<file path="config.mk">
export PLATFORM = asap7
export DESIGN_NAME = mul20_compressor
export DESIGN_NICKNAME = d
export VERILOG_FILES = /design/src/rtl/mul20_compressor.sv
export SDC_FILE = /design/constraint.sdc
export NUM_CORES = 1
export LEC_CHECK = 0
export BUFFER_PORTS_ARGS = -buffer_cell BUFx2_ASAP7_75t_R
export CAP_MARGIN = 40
export CORE_MARGIN = 1
export CORE_UTILIZATION = 54
export CORNER = TC
export DETAILED_ROUTE_END_ITERATION = 6
export GPL_TIMING_DRIVEN = 0
export PLACE_DENSITY = 0.85
export SETUP_SLACK_MARGIN = 5.0
export SKIP_CTS_REPAIR_TIMING = 1
export SYNTH_ARGS = -nofsm -noshare
export SYNTH_HDL_FRONTEND = slang
export SYNTH_SLANG_ARGS = --single-unit
</file>
<file path="constraint.sdc">
# times in ps, capacitances in fF
create_clock -name clk -period 1030 [get_ports clk]
set_input_delay 154.5 -clock clk [delete_from_list [all_inputs] [get_ports clk]]
set_output_delay 154.5 -clock clk [all_outputs]
set_load 3 [all_outputs]
</file>
<file path="src/rtl/mul20_compressor.sv">
// Purpose : 20x20 unsigned partial-product compressor (3:2 carry-save tree + final add).
// Latency : 1 cycle, from src columns to the dst register.
// Backpressure: none; accepts one operand set per cycle and never stalls.
//
// Ports:
//   clk, rst_n   rising-edge clock, asynchronous active-low reset
//   srcI         bit-column I of the partial-product matrix (weight 2^I);
//                width I+1 for I<20, width 39-I for I>=20
//   dstK         bit K of the registered 40-bit product
module mul20_compressor #(
  parameter int N = 20
) (
  input  logic        clk,
  input  logic        rst_n,
  input  logic [0:0]  src0,
  input  logic [1:0]  src1,
  input  logic [2:0]  src2,
  input  logic [3:0]  src3,
  input  logic [4:0]  src4,
  input  logic [5:0]  src5,
  input  logic [6:0]  src6,
  input  logic [7:0]  src7,
  input  logic [8:0]  src8,
  input  logic [9:0]  src9,
  input  logic [10:0] src10,
  input  logic [11:0] src11,
  input  logic [12:0] src12,
  input  logic [13:0] src13,
  input  logic [14:0] src14,
  input  logic [15:0] src15,
  input  logic [16:0] src16,
  input  logic [17:0] src17,
  input  logic [18:0] src18,
  input  logic [19:0] src19,
  input  logic [18:0] src20,
  input  logic [17:0] src21,
  input  logic [16:0] src22,
  input  logic [15:0] src23,
  input  logic [14:0] src24,
  input  logic [13:0] src25,
  input  logic [12:0] src26,
  input  logic [11:0] src27,
  input  logic [10:0] src28,
  input  logic [9:0]  src29,
  input  logic [8:0]  src30,
  input  logic [7:0]  src31,
  input  logic [6:0]  src32,
  input  logic [5:0]  src33,
  input  logic [4:0]  src34,
  input  logic [3:0]  src35,
  input  logic [2:0]  src36,
  input  logic [1:0]  src37,
  input  logic [0:0]  src38,
  output logic        dst0,  dst1,  dst2,  dst3,  dst4,  dst5,  dst6,  dst7,
  output logic        dst8,  dst9,  dst10, dst11, dst12, dst13, dst14, dst15,
  output logic        dst16, dst17, dst18, dst19, dst20, dst21, dst22, dst23,
  output logic        dst24, dst25, dst26, dst27, dst28, dst29, dst30, dst31,
  output logic        dst32, dst33, dst34, dst35, dst36, dst37, dst38, dst39
);

  localparam int W    = 2 * N;      // product width
  localparam int NCOL = 2 * N - 1;  // number of input columns

  // Number of carry-save rows left after s levels of 3:2 compression.
  // Each group of three rows becomes two; leftover rows pass through.
  function automatic int rows_at(input int s);
    int n;
    n = N;
    for (int k = 0; k < s; k++) n = (n / 3) * 2 + (n % 3);
    return n;
  endfunction

  function automatic int levels_needed();
    int n;
    int s;
    n = N;
    s = 0;
    while (n > 2) begin
      n = (n / 3) * 2 + (n % 3);
      s++;
    end
    return s;
  endfunction

  localparam int NLVL = levels_needed();

  // Columns zero-extended to a common height so they can be transposed into rows.
  logic [N-1:0] w_col [0:NCOL-1];

  assign w_col[0]  = N'(src0);
  assign w_col[1]  = N'(src1);
  assign w_col[2]  = N'(src2);
  assign w_col[3]  = N'(src3);
  assign w_col[4]  = N'(src4);
  assign w_col[5]  = N'(src5);
  assign w_col[6]  = N'(src6);
  assign w_col[7]  = N'(src7);
  assign w_col[8]  = N'(src8);
  assign w_col[9]  = N'(src9);
  assign w_col[10] = N'(src10);
  assign w_col[11] = N'(src11);
  assign w_col[12] = N'(src12);
  assign w_col[13] = N'(src13);
  assign w_col[14] = N'(src14);
  assign w_col[15] = N'(src15);
  assign w_col[16] = N'(src16);
  assign w_col[17] = N'(src17);
  assign w_col[18] = N'(src18);
  assign w_col[19] = N'(src19);
  assign w_col[20] = N'(src20);
  assign w_col[21] = N'(src21);
  assign w_col[22] = N'(src22);
  assign w_col[23] = N'(src23);
  assign w_col[24] = N'(src24);
  assign w_col[25] = N'(src25);
  assign w_col[26] = N'(src26);
  assign w_col[27] = N'(src27);
  assign w_col[28] = N'(src28);
  assign w_col[29] = N'(src29);
  assign w_col[30] = N'(src30);
  assign w_col[31] = N'(src31);
  assign w_col[32] = N'(src32);
  assign w_col[33] = N'(src33);
  assign w_col[34] = N'(src34);
  assign w_col[35] = N'(src35);
  assign w_col[36] = N'(src36);
  assign w_col[37] = N'(src37);
  assign w_col[38] = N'(src38);

  // Level 0 holds the matrix as N rows; level s holds rows_at(s) carry-save rows.
  // Every full adder keeps its sum in column c and pushes its carry to column c+1,
  // which at row granularity is a one-bit left shift of the majority vector.
  for (genvar s = 0; s <= NLVL; s++) begin : g_lvl
    localparam int NOUT = rows_at(s);
    logic [W-1:0] w_rows [0:NOUT-1];

    if (s == 0) begin : g_init
      for (genvar b = 0; b < N; b++) begin : g_row
        for (genvar c = 0; c < W; c++) begin : g_bit
          if (c < NCOL) begin : g_live
            assign w_rows[b][c] = w_col[c][b];
          end else begin : g_pad
            assign w_rows[b][c] = 1'b0;
          end
        end
      end
    end else begin : g_csa
      localparam int NIN = rows_at(s - 1);
      localparam int NGRP = NIN / 3;
      for (genvar k = 0; k < NGRP; k++) begin : g_fa
        assign w_rows[2*k] = g_lvl[s-1].w_rows[3*k]
                           ^ g_lvl[s-1].w_rows[3*k+1]
                           ^ g_lvl[s-1].w_rows[3*k+2];
        // The carry out of the top column is always 0: the full sum is < 2^W.
        assign w_rows[2*k+1] = {(g_lvl[s-1].w_rows[3*k][W-2:0]   & g_lvl[s-1].w_rows[3*k+1][W-2:0])
                              | (g_lvl[s-1].w_rows[3*k][W-2:0]   & g_lvl[s-1].w_rows[3*k+2][W-2:0])
                              | (g_lvl[s-1].w_rows[3*k+1][W-2:0] & g_lvl[s-1].w_rows[3*k+2][W-2:0]),
                                1'b0};
      end
      for (genvar r = 0; r < NIN % 3; r++) begin : g_pass
        assign w_rows[2*NGRP + r] = g_lvl[s-1].w_rows[3*NGRP + r];
      end
    end
  end

  logic [W-1:0] w_sum;
  logic [W-1:0] r_prod;

  assign w_sum = g_lvl[NLVL].w_rows[0] + g_lvl[NLVL].w_rows[1];

  always_ff @(posedge clk or negedge rst_n) begin
    if (!rst_n) r_prod <= '0;
    else        r_prod <= w_sum;
  end

  assign dst0  = r_prod[0];
  assign dst1  = r_prod[1];
  assign dst2  = r_prod[2];
  assign dst3  = r_prod[3];
  assign dst4  = r_prod[4];
  assign dst5  = r_prod[5];
  assign dst6  = r_prod[6];
  assign dst7  = r_prod[7];
  assign dst8  = r_prod[8];
  assign dst9  = r_prod[9];
  assign dst10 = r_prod[10];
  assign dst11 = r_prod[11];
  assign dst12 = r_prod[12];
  assign dst13 = r_prod[13];
  assign dst14 = r_prod[14];
  assign dst15 = r_prod[15];
  assign dst16 = r_prod[16];
  assign dst17 = r_prod[17];
  assign dst18 = r_prod[18];
  assign dst19 = r_prod[19];
  assign dst20 = r_prod[20];
  assign dst21 = r_prod[21];
  assign dst22 = r_prod[22];
  assign dst23 = r_prod[23];
  assign dst24 = r_prod[24];
  assign dst25 = r_prod[25];
  assign dst26 = r_prod[26];
  assign dst27 = r_prod[27];
  assign dst28 = r_prod[28];
  assign dst29 = r_prod[29];
  assign dst30 = r_prod[30];
  assign dst31 = r_prod[31];
  assign dst32 = r_prod[32];
  assign dst33 = r_prod[33];
  assign dst34 = r_prod[34];
  assign dst35 = r_prod[35];
  assign dst36 = r_prod[36];
  assign dst37 = r_prod[37];
  assign dst38 = r_prod[38];
  assign dst39 = r_prod[39];

endmodule

</file>
Yosys cells after proc, flatten, opt, wreduce, memory -nomap -nowiden
Index checks and enable logic that the tools add are counted.

word-level totals
  flip-flop bits (word level) = 40
  input port bits = 402
  output and inout bits = 40
  logic and storage cells = 128

operators by class
  add/sub/neg operators = 1
  bitwise gates (word level) = 126

operators with widths
  operator                                         count
  39-bit bitwise OR                                14
  39-bit bitwise AND                               10
  40-bit bitwise XOR                               6
  39-bit by 37-bit bitwise AND with 39-bit output  3
  39-bit by 38-bit bitwise AND with 39-bit output  3
  39-bit by 20-bit bitwise AND with 39-bit output  2
  39-bit by 36-bit bitwise AND with 39-bit output  2
  40-bit adder                                     1
  39-bit by 40-bit bitwise XOR with 40-bit output  1
  40-bit by 20-bit bitwise XOR with 40-bit output  1
  40-bit by 36-bit bitwise XOR with 40-bit output  1
  40-bit by 37-bit bitwise XOR with 40-bit output  1
  40-bit by 38-bit bitwise XOR with 40-bit output  1
  40-bit by 39-bit bitwise XOR with 40-bit output  1
  39-bit by 29-bit bitwise AND with 39-bit output  1
  39-bit by 30-bit bitwise AND with 39-bit output  1
  39-bit by 30-bit bitwise OR with 39-bit output   1
  39-bit by 38-bit bitwise OR with 39-bit output   1
  39-bit by 29-bit bitwise XOR with 39-bit output  1
  39-bit by 30-bit bitwise XOR with 39-bit output  1
  39-bit by 37-bit bitwise XOR with 39-bit output  1
  39-bit by 38-bit bitwise XOR with 39-bit output  1
  38-bit by 31-bit bitwise AND with 38-bit output  1
  38-bit by 32-bit bitwise AND with 38-bit output  1
  other kinds (70)                                 70

Depth between registers and ports, before layout
Gate-level depths: netlist (run 1).

  depth in word-level cells = 22
  gate-level depth with buffers = 22
  gate-level depth less buffers = 21

Worst setup path before layout (run 1)
No wires, ideal clock.

  path type = input -> register
  start point = in src11[7]
  end point = reg r_prod[32]
  library setup time = 18.9 ps
  arrival time = 955.1 ps
  required time = 1,011.1 ps
  path slack = 56.0 ps
  cell stages on the path = 17
  buffers on the path = 0
  cells stage by stage = INVx1 FAx1 FAx1 FAx1 FAx1 FAx1 NAND2x1 FAx1 OA31x2 OA21x2 OA31x2 OA211x2 OA31x2 AO21x1 AO21x1 AO211x2 XOR2x2

between the ends
  word-level cells in the longest chain between the ends = 21
  elaborated cells between the ends (all ways) = 59
  classes of those cells = 1 x add/sub; 58 x bitwise

RTL lines
  item                                                                                  RTL line  source
  start, declared                                                                       26        input logic [11:0] src11,
  33-bit by 32-bit bitwise AND with 33-bit output                                       155       assign w_rows[2*k+1] = {(g_lvl[s-1].w_rows[3*k][W-2:0] & g_lvl[s-1].w_rows[3*k+1][W-2:0])
  33-bit bitwise OR                                                                     156       | (g_lvl[s-1].w_rows[3*k][W-2:0] & g_lvl[s-1].w_rows[3*k+2][W-2:0])
  33-bit by 32-bit bitwise OR with 33-bit output                                        157       | (g_lvl[s-1].w_rows[3*k+1][W-2:0] & g_lvl[s-1].w_rows[3*k+2][W-2:0]),
  37-bit by 34-bit bitwise AND with 37-bit output                                       156
  37-bit bitwise OR                                                                     156
  37-bit by 34-bit bitwise OR with 37-bit output                                        157
  38-bit by 31-bit bitwise XOR with 38-bit output (tied with other cells)               152       ^ g_lvl[s-1].w_rows[3*k+1]
  38-bit by 32-bit bitwise XOR with 38-bit output or 38-bit bitwise OR (tied branches)  153, 156
  (+6 left out)                                                                         --
  39-bit bitwise AND                                                                    155
  39-bit bitwise OR                                                                     156
  39-bit bitwise OR                                                                     157
  39-bit bitwise AND                                                                    155
  39-bit bitwise OR                                                                     156
  39-bit bitwise OR                                                                     157
  40-bit adder (*)                                                                      169       assign w_sum = g_lvl[NLVL].w_rows[0] + g_lvl[NLVL].w_rows[1];
  net w_sum[32]                                                                         166       logic [W-1:0] w_sum;
  end signal, assigned                                                                  173       else r_prod <= w_sum;
  end, declared                                                                         167       logic [W-1:0] r_prod;

Mark *: on every way through the listed nets, which the timed path passes. The rest lies on a longest branch.

Final worst setup path (run 1)
  start point = in src11[7]
  end point = reg r_prod[36]

The elaborated chain is that of the path after synthesis.

==> metrics.md, run 1 <==
| Metric | Value |
|---|---|
| Status | `finished clean` |
| Buffers added on ports | `441` |
| Critical path's most frequent cell | `FAx1_ASAP7_75t_R` |
| FF+latch count, synth | `40` |
| Hold worst-path end | `r_prod[0]$_DFF_PN0_` |
| Largest register FFs | `40` |
| Cell count after synthesis | `1414` |
| Type of the worst setup path | `in -> reg` |
| Synth-to-layout area growth | `23.15%` |
| Diode insertion count for antenna repair | `0` |
| Critical Path RT | `1070 ps` |
| Max-cap violation count | `0` |
| Inserted Clock Buffers | `5` |
| Biggest fanout along the worst timing path | `7` |
| Leading cell types by count after synthesis | `INVx1_ASAP7_75t_R (551), FAx1_ASAP7_75t_R (333), XNOR2x2_ASAP7_75t_R (101)` |
| Initial Utilization | `54.96%` |
| Initial detailed-routing violation count | `307` |
| Total grt overflow | `0` |
| Element type at the critical path end | `register` |
| Post-detailed-placement cell area | `203.7 um^2` |
| Min-Delay Path Depth | `1` |
| Post-detailed-routing wire length | `3244 um` |
| Highest achievable clock rate | `1043 MHz` |
| Ys async rst share | `100.0%` |
| Area share of the leading cell type in the synthesized netlist | `40.91%` |
| Vias after detailed routing | `11870` |
| Slowest stage delay, CP | `109 ps` |
| Wire length of the first global-routing pass | `5660 um` |
| Unrepaired setup endpoints after global routing | `no` |
| Number of global-route vias before repair | `13150` |
| Detailed placement HPWL | `3276 um` |
| Logic depth of the worst setup path including buffers | `20` |
| Total die area | `381.9 um^2` |
| First-pass iteration count of the detailed router | `4` |
| Delay-heaviest family, CP | `adder cells` |
| Syn. warnings | `1` |
| Clock root cell | `BUFx4_ASAP7_75t_R` |
| Rel. slew slack | `43.51%` |
| Transition time at the pin with the least slew margin | `180.8 ps` |
| Number of placement rows | `64` |
| Number of sinks on the clock net | `40` |
| Hold crit path type | `in -> reg` |
| Number of unique standard cell types used by synthesis | `39` |
| Layout cell share with drive strength beyond 1 | `37.83%` |
| Crit path time final | `958.4 ps` |
| Maximum number of pins on one net before global-route repair | `41` |
| Number of standard cells in the final layout excluding fillers | `2031` |
| Antenna Violating Nets Remaining | `0` |
| Floorplan die width | `19.54 um` |
| Source of the worst hold timing path | `src0` |
| CTS clock-pin slew for the worst setup and hold paths | `25 ps` |
| CTS H-Tree Depth | `2` |
| Most flops, register | `r_prod` |
| Average cell area after synthesis | `0.1175 um^2` |
| Crit path DAT | `999 ps` |
| TritonCTS clock tree | `built` |
| Total global routing track utilization | `10.87%` |
| Fill cell total of the finished layout | `1452` |
| Buf+Inv Stages, Crit Path | `4` |
| Synthesized area | `166.2 um^2` |
| Via-to-Cell Ratio | `5.845` |
| Dominant synthesized flop cell | `DFFASRHQNx1_ASAP7_75t_R` |
| Max-slew violation count | `0` |
| Post-Layout Inst Area | `204.6 um^2` |
| Leading registers by flop count | `r_prod x40` |
| Area taken by flip-flops and latches | `15.16 um^2` |
| Total count of hold-check failures in the final report | `0` |
| Post-detailed-route wirelength per cell | `1.597 um` |
| Number of cells after detailed placement | `2022` |
| Dominant cell type by area after synthesis | `FAx1_ASAP7_75t_R` |
| Cell-by-cell trace of the critical path | `BUFx2, INVx1, FAx1, FAx1, FAx1, FAx1, FAx1, NAND2x1, FAx1, BUFx3, INVx1, AND4x1, OA21x2, OA31x2, OA211x2, OA31x2, AO21x1, AO21x1, AOI211x1, XNOR2x2` |
| Final cell utilization of the core | `67.68%` |
| Chip Height | `19.54 um` |
| Std-Cell Core Area | `302.3 um^2` |
| Ports placed on the boundary | `442` |
| Leading post-synthesis cells by cell area | `FAx1_ASAP7_75t_R (41%), INVx1_ASAP7_75t_R (15%), XNOR2x2_ASAP7_75t_R (9.7%)` |
| Most frequent cell after synthesis | `INVx1_ASAP7_75t_R` |
| Worst-case clock buffer depth | `2` |
| Slowest-stage cell, CP | `FAx1_ASAP7_75t_R` |
| Multi-input gate area | `126.1 um^2` |
| Final setup violation count | `0` |
| Startpoint type of the worst setup path | `input pin` |
| DRC violation count after routing | `0` |
| Weighted congestion reported at the end of routability-driven placement | `0.6355` |
| Post-route fraction of the period consumed by the critical path | `93.05%` |
| Layout net count | `2637` |
| Share of the yosys chip area belonging to registers | `9.126%` |
==> kinds of logic (layout without fill, tap and decap cells) <==
group | after synthesis | in the layout | synth area share (%)
buffers and inverters | 559 | 1009 | 14.94
adders and majority gates | 345 | 345 | 41.86
and+or+nand+nor | 203 | 203 | 11.15
xor gates and xnor gates | 149 | 149 | 14.40
AOI/OAI and AO/OA | 117 | 117 | 8.494
DFF | 40 | 40 | 9.126
other | 1 | 40 | 0.02633
==> worst max-delay path by stage <==
stage	start	endpoint	slack (ps)
finish	src11[7]	r_prod[36]$_DFF_PN0_	72
global route	src11[7]	r_prod[36]$_DFF_PN0_	34
CTS	src12[7]	r_prod[32]$_DFF_PN0_	-7
detailed placement	src12[7]	r_prod[32]$_DFF_PN0_	-66
global placement	src12[7]	r_prod[32]$_DFF_PN0_	-49
floorplan	src11[7]	r_prod[32]$_DFF_PN0_	56
==> layout make-up <==
type,instances,share of cell area [%]
flip-flops and latches,40,7.411
multi-input cells,814,61.64
inverters,552,11.81
repair buffers,442,15.75
clock buffers,5,0.2494
plain buffers,7,0.3278
tie cells,40,0.8551
clock inverters,3,0.1354
well taps,128,1.824
==> cell usage in the layout, fill, tap and decap left out, types with 30 or more instances in the layout <==
master / netlist / routed
NAND2x1_ASAP7_75t_R: 39 / 39
XNOR2x2_ASAP7_75t_R: 101 / 101
TIEHIx1_ASAP7_75t_R: 1 / 40
AO21x1_ASAP7_75t_R: 36 / 36
FAx1_ASAP7_75t_R: 333 / 333
DFFASRHQNx1_ASAP7_75t_R: 40 / 40
XOR2x2_ASAP7_75t_R: 46 / 46
BUFx2_ASAP7_75t_R: 4 / 445
AND3x1_ASAP7_75t_R: 30 / 30
AND2x2_ASAP7_75t_R: 42 / 42
INVx1_ASAP7_75t_R: 551 / 551
==> layer usage <==
layer | wire length, um | GRT usage [%] | up-vias | share of wire (%)
M1 | - | - | 4242 | -
M4 | 395 | 4.071 | 255 | 12
M2 | 931 | 21.90 | 6485 | 29
M3 | 1613 | 22.39 | 890 | 50
M5 | 304 | 5.080 | 0 | 9.4
M6 | 0 | 0 | 0 | 0
M7 | 0 | 0 | - | 0
==> metrics by stage <==
stage	setup WS [ps]	TNS, ps	hold WS (ps)
6_report	71.58	0	96.12
5_1_grt	33.83	0	93.10
4_1_cts	-6.747	-7.746	95.57
3_5_place_dp	-65.86	-341.0	160.2
3_3_place_gp	-48.59	-207.3	160.1
2_1_floorplan	56.02	0	133.3
Power of run 1 is not shown: default switching activity piles up to over one toggle a cycle in this logic, so the estimate is an artifact.
==> inputs of run 2 (changes only) <==
- CORE_UTILIZATION: 54 -> 58
- PLACE_DENSITY: 0.85 -> 0.9
- clock period: 1030 -> 1130 ps (I/O delays scaled with it)
==> run 2 against run 1 <==
Effect of this change:
- critical path depth decreased by 2
- sequential share of layout area about the same
- flip-flop and latch count unchanged
- worst setup slack improved by 4.5 ps
- worst hold slack improved by 17 ps
- via count increased by 0.72%
- design area about the same
- non-clock buffer count decreased by 1
- first-iteration DRC count decreased by 2.3%
- critical path type unchanged
- critical endpoint is now r_prod[32]$_DFF_PN0_
- largest cell class unchanged
- highest routed layer unchanged
==> metrics.md, run 2 (synthesized netlist as in run 1, its figures left out) <==
| Metric | Value |
|---|---|
| Type of the worst setup path | `in -> reg` |
| Max-cap violation count | `0` |
| Total die area | `358.2 um^2` |
| Vias after detailed routing | `11960` |
| Most used cells in the layout excluding fill and tap cells | `INVx1_ASAP7_75t_R (551), BUFx2_ASAP7_75t_R (445), FAx1_ASAP7_75t_R (333)` |
| CTS clock-pin slew for the worst setup and hold paths | `23 ps` |
| Critical path's most frequent cell | `FAx1_ASAP7_75t_R` |
| Antenna Violating Nets Remaining | `0` |
| Clock root cell | `BUFx4_ASAP7_75t_R` |
| Initial detailed-routing violation count | `300` |
| Synth-to-layout area growth | `23.03%` |
| Post-Layout Inst Area | `204.4 um^2` |
| Delay-heaviest family, CP | `adder cells` |
| TritonCTS clock tree | `built` |
| Diode insertion count for antenna repair | `0` |
| Number of sinks on the clock net | `40` |
| Chip Height | `18.93 um` |
| Floorplan die width | `18.93 um` |
| Fin Setup TNS | `0 ps` |
| Max-slew violation count | `0` |
| Wire length on M4 | `390 um` |
| First-pass iteration count of the detailed router | `4` |
| Buf+Inv Stages, Crit Path | `2` |
| Most frequent standard cell in the layout excluding fill and tap cells | `INVx1_ASAP7_75t_R` |
| Slowest stage delay, CP | `117 ps` |
| Post-route fraction of the period consumed by the critical path | `93.27%` |
| Most flops, register | `r_prod` |
| Status | `finished clean` |
| Total count of hold-check failures in the final report | `0` |
| Worst-case clock buffer depth | `2` |
| Hold crit path type | `in -> reg` |
| Largest register FFs | `40` |
| Crit path DAT | `1092 ps` |
| Maximum number of pins on one net before global-route repair | `41` |
| Fill cell total of the finished layout | `1329` |
| Cell-by-cell trace of the critical path | `BUFx2, INVx1, FAx1, FAx1, FAx1, FAx1, FAx1, NAND2x1, FAx1, OA31x2, OA21x2, OA31x2, OA211x2, OA31x2, AO21x1, AO21x1, AO211x2, XOR2x2` |
| Leading registers by flop count | `r_prod x40` |
| Min-Delay Path Depth | `1` |
| Buffers added on ports | `441` |
| Detailed placement HPWL | `3373 um` |
| WL M3 | `1746 um` |
| Unrepaired setup endpoints after global routing | `no` |
| Post-route worst setup slack | `76.04 ps` |
| Post-detailed-routing wire length | `3363 um` |
| Final cell utilization of the core | `72.48%` |
| Final setup violation count | `0` |
| Via-to-Cell Ratio | `5.905` |
| Initial Utilization | `58.91%` |
| Ports placed on the boundary | `442` |
| Crit path time final | `1054 ps` |
| Inserted Clock Buffers | `5` |
| Weighted congestion reported at the end of routability-driven placement | `0.6371` |
| Startpoint type of the worst setup path | `input pin` |
| Transition time at the pin with the least slew margin | `170.3 ps` |
| Std-Cell Core Area | `282.0 um^2` |
| Element type at the critical path end | `register` |
| Post-detailed-route wirelength per cell | `1.661 um` |
| Hold worst-path end | `r_prod[0]$_DFF_PN0_` |
| Post-detailed-placement cell area | `203.6 um^2` |
| DRC violation count after routing | `0` |
| Biggest fanout along the worst timing path | `7` |
| Setup WS pre-CTS | `19.15 ps` |
| Source of the worst hold timing path | `src0` |
| Critical Path RT | `1168 ps` |
| Total grt overflow | `0` |
| Number of global-route vias before repair | `13530` |
| Wire length of the first global-routing pass | `5821 um` |
| Total global routing track utilization | `11.99%` |
| Layout cell share with drive strength beyond 1 | `37.77%` |
| CTS H-Tree Depth | `2` |
| Number of placement rows | `62` |
| DRT M2 WL | `929 um` |
| Layout net count | `2636` |
| Rel. slew slack | `46.80%` |
| Slowest-stage cell, CP | `FAx1_ASAP7_75t_R` |
| Highest achievable clock rate | `948.8 MHz` |
[run 2: worst max-delay path by stage]
stage	start	endpoint	slack, ps	depth (start not counted)
after floorplan	src11[7]	r_prod[32]$_DFF_PN0_	141	17
after CTS	src12[7]	r_prod[32]$_DFF_PN0_	77	18
after global placement	src12[7]	r_prod[32]$_DFF_PN0_	37	18
final	src11[6]	r_prod[32]$_DFF_PN0_	76	18
after detailed placement	src12[7]	r_prod[32]$_DFF_PN0_	19	18
after global routing	src12[7]	r_prod[32]$_DFF_PN0_	32	18
[run 2: metal layers]
metal	global-route usage, %	up-vias	part of all wire [%]
M1	-	4236	-
M2	23.05	6623	28
M7	0	-	0
M5	5.258	0	8.8
M3	26.11	845	52
M6	0	0	0
M4	4.279	253	12
[run 2: cell type report]
cell class	instances	area (um^2)	area share, %
Sequential cell	40	15.16	7.417
Clock buffer	6	0.7144	0.3495
Tie cell	40	1.750	0.8559
Inverter	552	24.16	11.82
Buffer	7	0.6707	0.3281
Multi-Input combinational cell	814	126.1	61.69
Clock inverter	1	0.08748	0.04279
Timing Repair Buffer	441	32.15	15.73
Tap cell	124	3.616	1.769
[run 2: per-stage QoR]
stage / hold slack, ps / cells
3_5_place_dp: 175.3 / 2018
5_1_grt: 110.2 / 2025
3_3_place_gp: 175.0 / 2018
4_1_cts: 111.8 / 2025
6_report: 112.6 / 2025
2_1_floorplan: 148.3 / 1453
Power of run 2 is left out for the same reason.
==> inputs of run 3 (changes only) <==
- ABC_AREA: not set -> 1
==> run 3 against run 2 <==
Effect of this change:
- synthesized cell count up 8.4%
- via count grew 3.5%
- critical path depth increased by 7
- design area grew 3.1%
- final cell count increased by 6.0%
- highest routed layer unchanged
- wire length is 3.8% higher
- first-iteration DRC count down 5.3%
- clock-buffer cell count rose by 1
- largest cell class unchanged
- flip-flop and latch count unchanged
==> metrics.md, run 3 <==
| Metric | Value |
|---|---|
| Antenna Violating Nets Remaining | `0` |
| Hold crit path type | `in -> reg` |
| Number of global-route vias before repair | `14120` |
| Syn. warnings | `1` |
| Total grt overflow | `0` |
| Status | `finished clean` |
| Diode insertion count for antenna repair | `0` |
| Clock root cell | `BUFx4_ASAP7_75t_R` |
| Element type at the critical path end | `register` |
| Min-Delay Path Depth | `1` |
| Initial detailed-routing violation count | `284` |
| Share of the yosys chip area belonging to registers | `8.798%` |
| Hold worst-path end | `r_prod[0]$_DFF_PN0_` |
| Origin of the worst setup path | `src8[6]` |
| Detailed placement HPWL | `3526 um` |
| Std-Cell Core Area | `292.1 um^2` |
| Crit path DAT | `998 ps` |
| TritonCTS clock tree | `built` |
| Synthesized area | `172.4 um^2` |
| Critical Path RT | `1170 ps` |
| Leading post-synthesis cells by cell area | `FAx1_ASAP7_75t_R (39%), INVx1_ASAP7_75t_R (16%), DFFASRHQNx1_ASAP7_75t_R (8.8%)` |
| Most frequent standard cell in the layout excluding fill and tap cells | `INVx1_ASAP7_75t_R` |
| Inserted Clock Buffers | `5` |
| Most used cells in the layout excluding fill and tap cells | `INVx1_ASAP7_75t_R (623), BUFx2_ASAP7_75t_R (443), FAx1_ASAP7_75t_R (333)` |
| Weighted congestion reported at the end of routability-driven placement | `0.6514` |
| Dominant cell type by area after synthesis | `FAx1_ASAP7_75t_R` |
| Post-detailed-routing wire length | `3490 um` |
| Dominant synthesized flop cell | `DFFASRHQNx1_ASAP7_75t_R` |
| Buffers added on ports | `440` |
| Area share of the leading cell type in the synthesized netlist | `39.44%` |
| Chip Height | `19.24 um` |
| Number of unique standard cell types used by synthesis | `30` |
| FF+latch count, synth | `40` |
| Post-detailed-route wirelength per cell | `1.626 um` |
| Startpoint type of the worst setup path | `input pin` |
| Worst-case clock buffer depth | `2` |
| Most frequent cell after synthesis | `INVx1_ASAP7_75t_R` |
| Unrepaired setup endpoints after global routing | `no` |
| Cell count after synthesis | `1533` |
| Post-route fraction of the period consumed by the critical path | `84.76%` |
| Ports placed on the boundary | `442` |
| Most flops, register | `r_prod` |
| Leading registers by flop count | `r_prod x40` |
| Number of sinks on the clock net | `40` |
| Max-slew violation count | `0` |
| Average cell area after synthesis | `0.1124 um^2` |
| CTS clock-pin slew for the worst setup and hold paths | `23 ps` |
| First-pass iteration count of the detailed router | `4` |
| Number of placement rows | `63` |
| Biggest fanout along the worst timing path | `4` |
| Type of the worst setup path | `in -> reg` |
| Floorplan die width | `19.24 um` |
| Ys async rst share | `100.0%` |
| CTS H-Tree Depth | `2` |
| Crit path time final | `957.8 ps` |
| Total global routing track utilization | `12.14%` |
| Max-cap violation count | `0` |
| Initial Utilization | `59.00%` |
| Leading cell types by count after synthesis | `INVx1_ASAP7_75t_R (623), FAx1_ASAP7_75t_R (333), XOR2x2_ASAP7_75t_R (94)` |
| Largest register FFs | `40` |
| Source of the worst hold timing path | `src0` |
| Wire length of the first global-routing pass | `6000 um` |
| Layout net count | `2754` |
| DRC violation count after routing | `0` |
| Maximum number of pins on one net before global-route repair | `41` |
| Layout cell share with drive strength beyond 1 | `32.72%` |
| Fin Setup TNS | `0 ps` |
| Rel. slew slack | `46.33%` |
| Transition time at the pin with the least slew margin | `171.7 ps` |
| Total die area | `370.1 um^2` |
| Vias after detailed routing | `12380` |
| Total count of hold-check failures in the final report | `0` |
| Highest achievable clock rate | `1044 MHz` |
| Final setup violation count | `0` |
| Synth-to-layout area growth | `22.23%` |
| Via-to-Cell Ratio | `5.767` |
[run 3: logic make-up (layout without fill, tap and decap cells)]
| group | count (synthesis) | after routing | synth area share (%) |
|---|---|---|---|
| buf+inv | 631 | 1079 | 16.22 |
| fa+ha+maj | 335 | 335 | 39.59 |
| xor+xnor | 131 | 131 | 12.22 |
| compound gates | 143 | 143 | 9.128 |
| simple gates | 252 | 252 | 14.02 |
| flops | 40 | 40 | 8.798 |
| other cells | 1 | 40 | 0.02538 |
[run 3: routing by layer]
| metal | track usage [%] | up-vias | wire length (um) |
|---|---|---|---|
| M6 | 0 | 0 | 0 |
| M3 | 26.90 | 924 | 1795 |
| M1 | - | 4447 | - |
| M5 | 4.946 | 0 | 303 |
| M2 | 23.23 | 6735 | 896 |
| M7 | 0 | - | 0 |
| M4 | 4.249 | 271 | 494 |
[run 3: worst max path at each step]
stage	endpoint	slack, ps
after floorplan	r_prod[36]$_DFF_PN0_	214
after global placement	r_prod[36]$_DFF_PN0_	127
after detailed placement	r_prod[36]$_DFF_PN0_	114
after CTS	r_prod[36]$_DFF_PN0_	166
after global routing	r_prod[36]$_DFF_PN0_	123
final	r_prod[36]$_DFF_PN0_	172
[run 3: worst max-delay path: stages]
cell,delay (ps)
BUFx2_ASAP7_75t_R,15
INVx1_ASAP7_75t_R,12
FAx1_ASAP7_75t_R,43
INVx1_ASAP7_75t_R,19
FAx1_ASAP7_75t_R,67
FAx1_ASAP7_75t_R,80
FAx1_ASAP7_75t_R,106
AND2x2_ASAP7_75t_R,44
INVx1_ASAP7_75t_R,12
FAx1_ASAP7_75t_R,88
INVx1_ASAP7_75t_R,45
NOR2x1_ASAP7_75t_R,28
NOR2x1_ASAP7_75t_R,15
INVx1_ASAP7_75t_R,13
FAx1_ASAP7_75t_R,23
INVx1_ASAP7_75t_R,25
NAND3x1_ASAP7_75t_R,24
AOI21x1_ASAP7_75t_R,17
OAI21x1_ASAP7_75t_R,21
NAND2x1_ASAP7_75t_R,17
NAND2x1_ASAP7_75t_R,20
AOI21x1_ASAP7_75t_R,22
NAND2x1_ASAP7_75t_R,19
AOI21x1_ASAP7_75t_R,14
XOR2x2_ASAP7_75t_R,34
[run 3: through the flow]
stage	setup WS, ps	cells	hold slack, ps	instance area (um^2)	util [%]
global route	122.8	2146	108.7	210.7	72.12
CTS	166.4	2146	111.2	210.7	72.12
global placement	127.4	2138	175.0	209.8	71.83
floorplan	214.0	1572	148.3	174.1	-
finish	172.2	2146	111.8	210.7	72.12
detailed placement	113.7	2138	175.3	209.8	71.83
[run 3: layout make-up]
cell class,instances,area (um^2)
Buffer,4,0.4374
Clock buffer,7,0.7873
Clock inverter,1,0.07290
Fill cell,1330,81.43
Inverter,627,27.51
Multi-Input combinational cell,861,129.2
Sequential cell,40,15.16
Tap cell,126,3.674
Tie cell,40,1.750
Timing Repair Buffer,440,32.08
Power of run 3 is left out for the same reason.
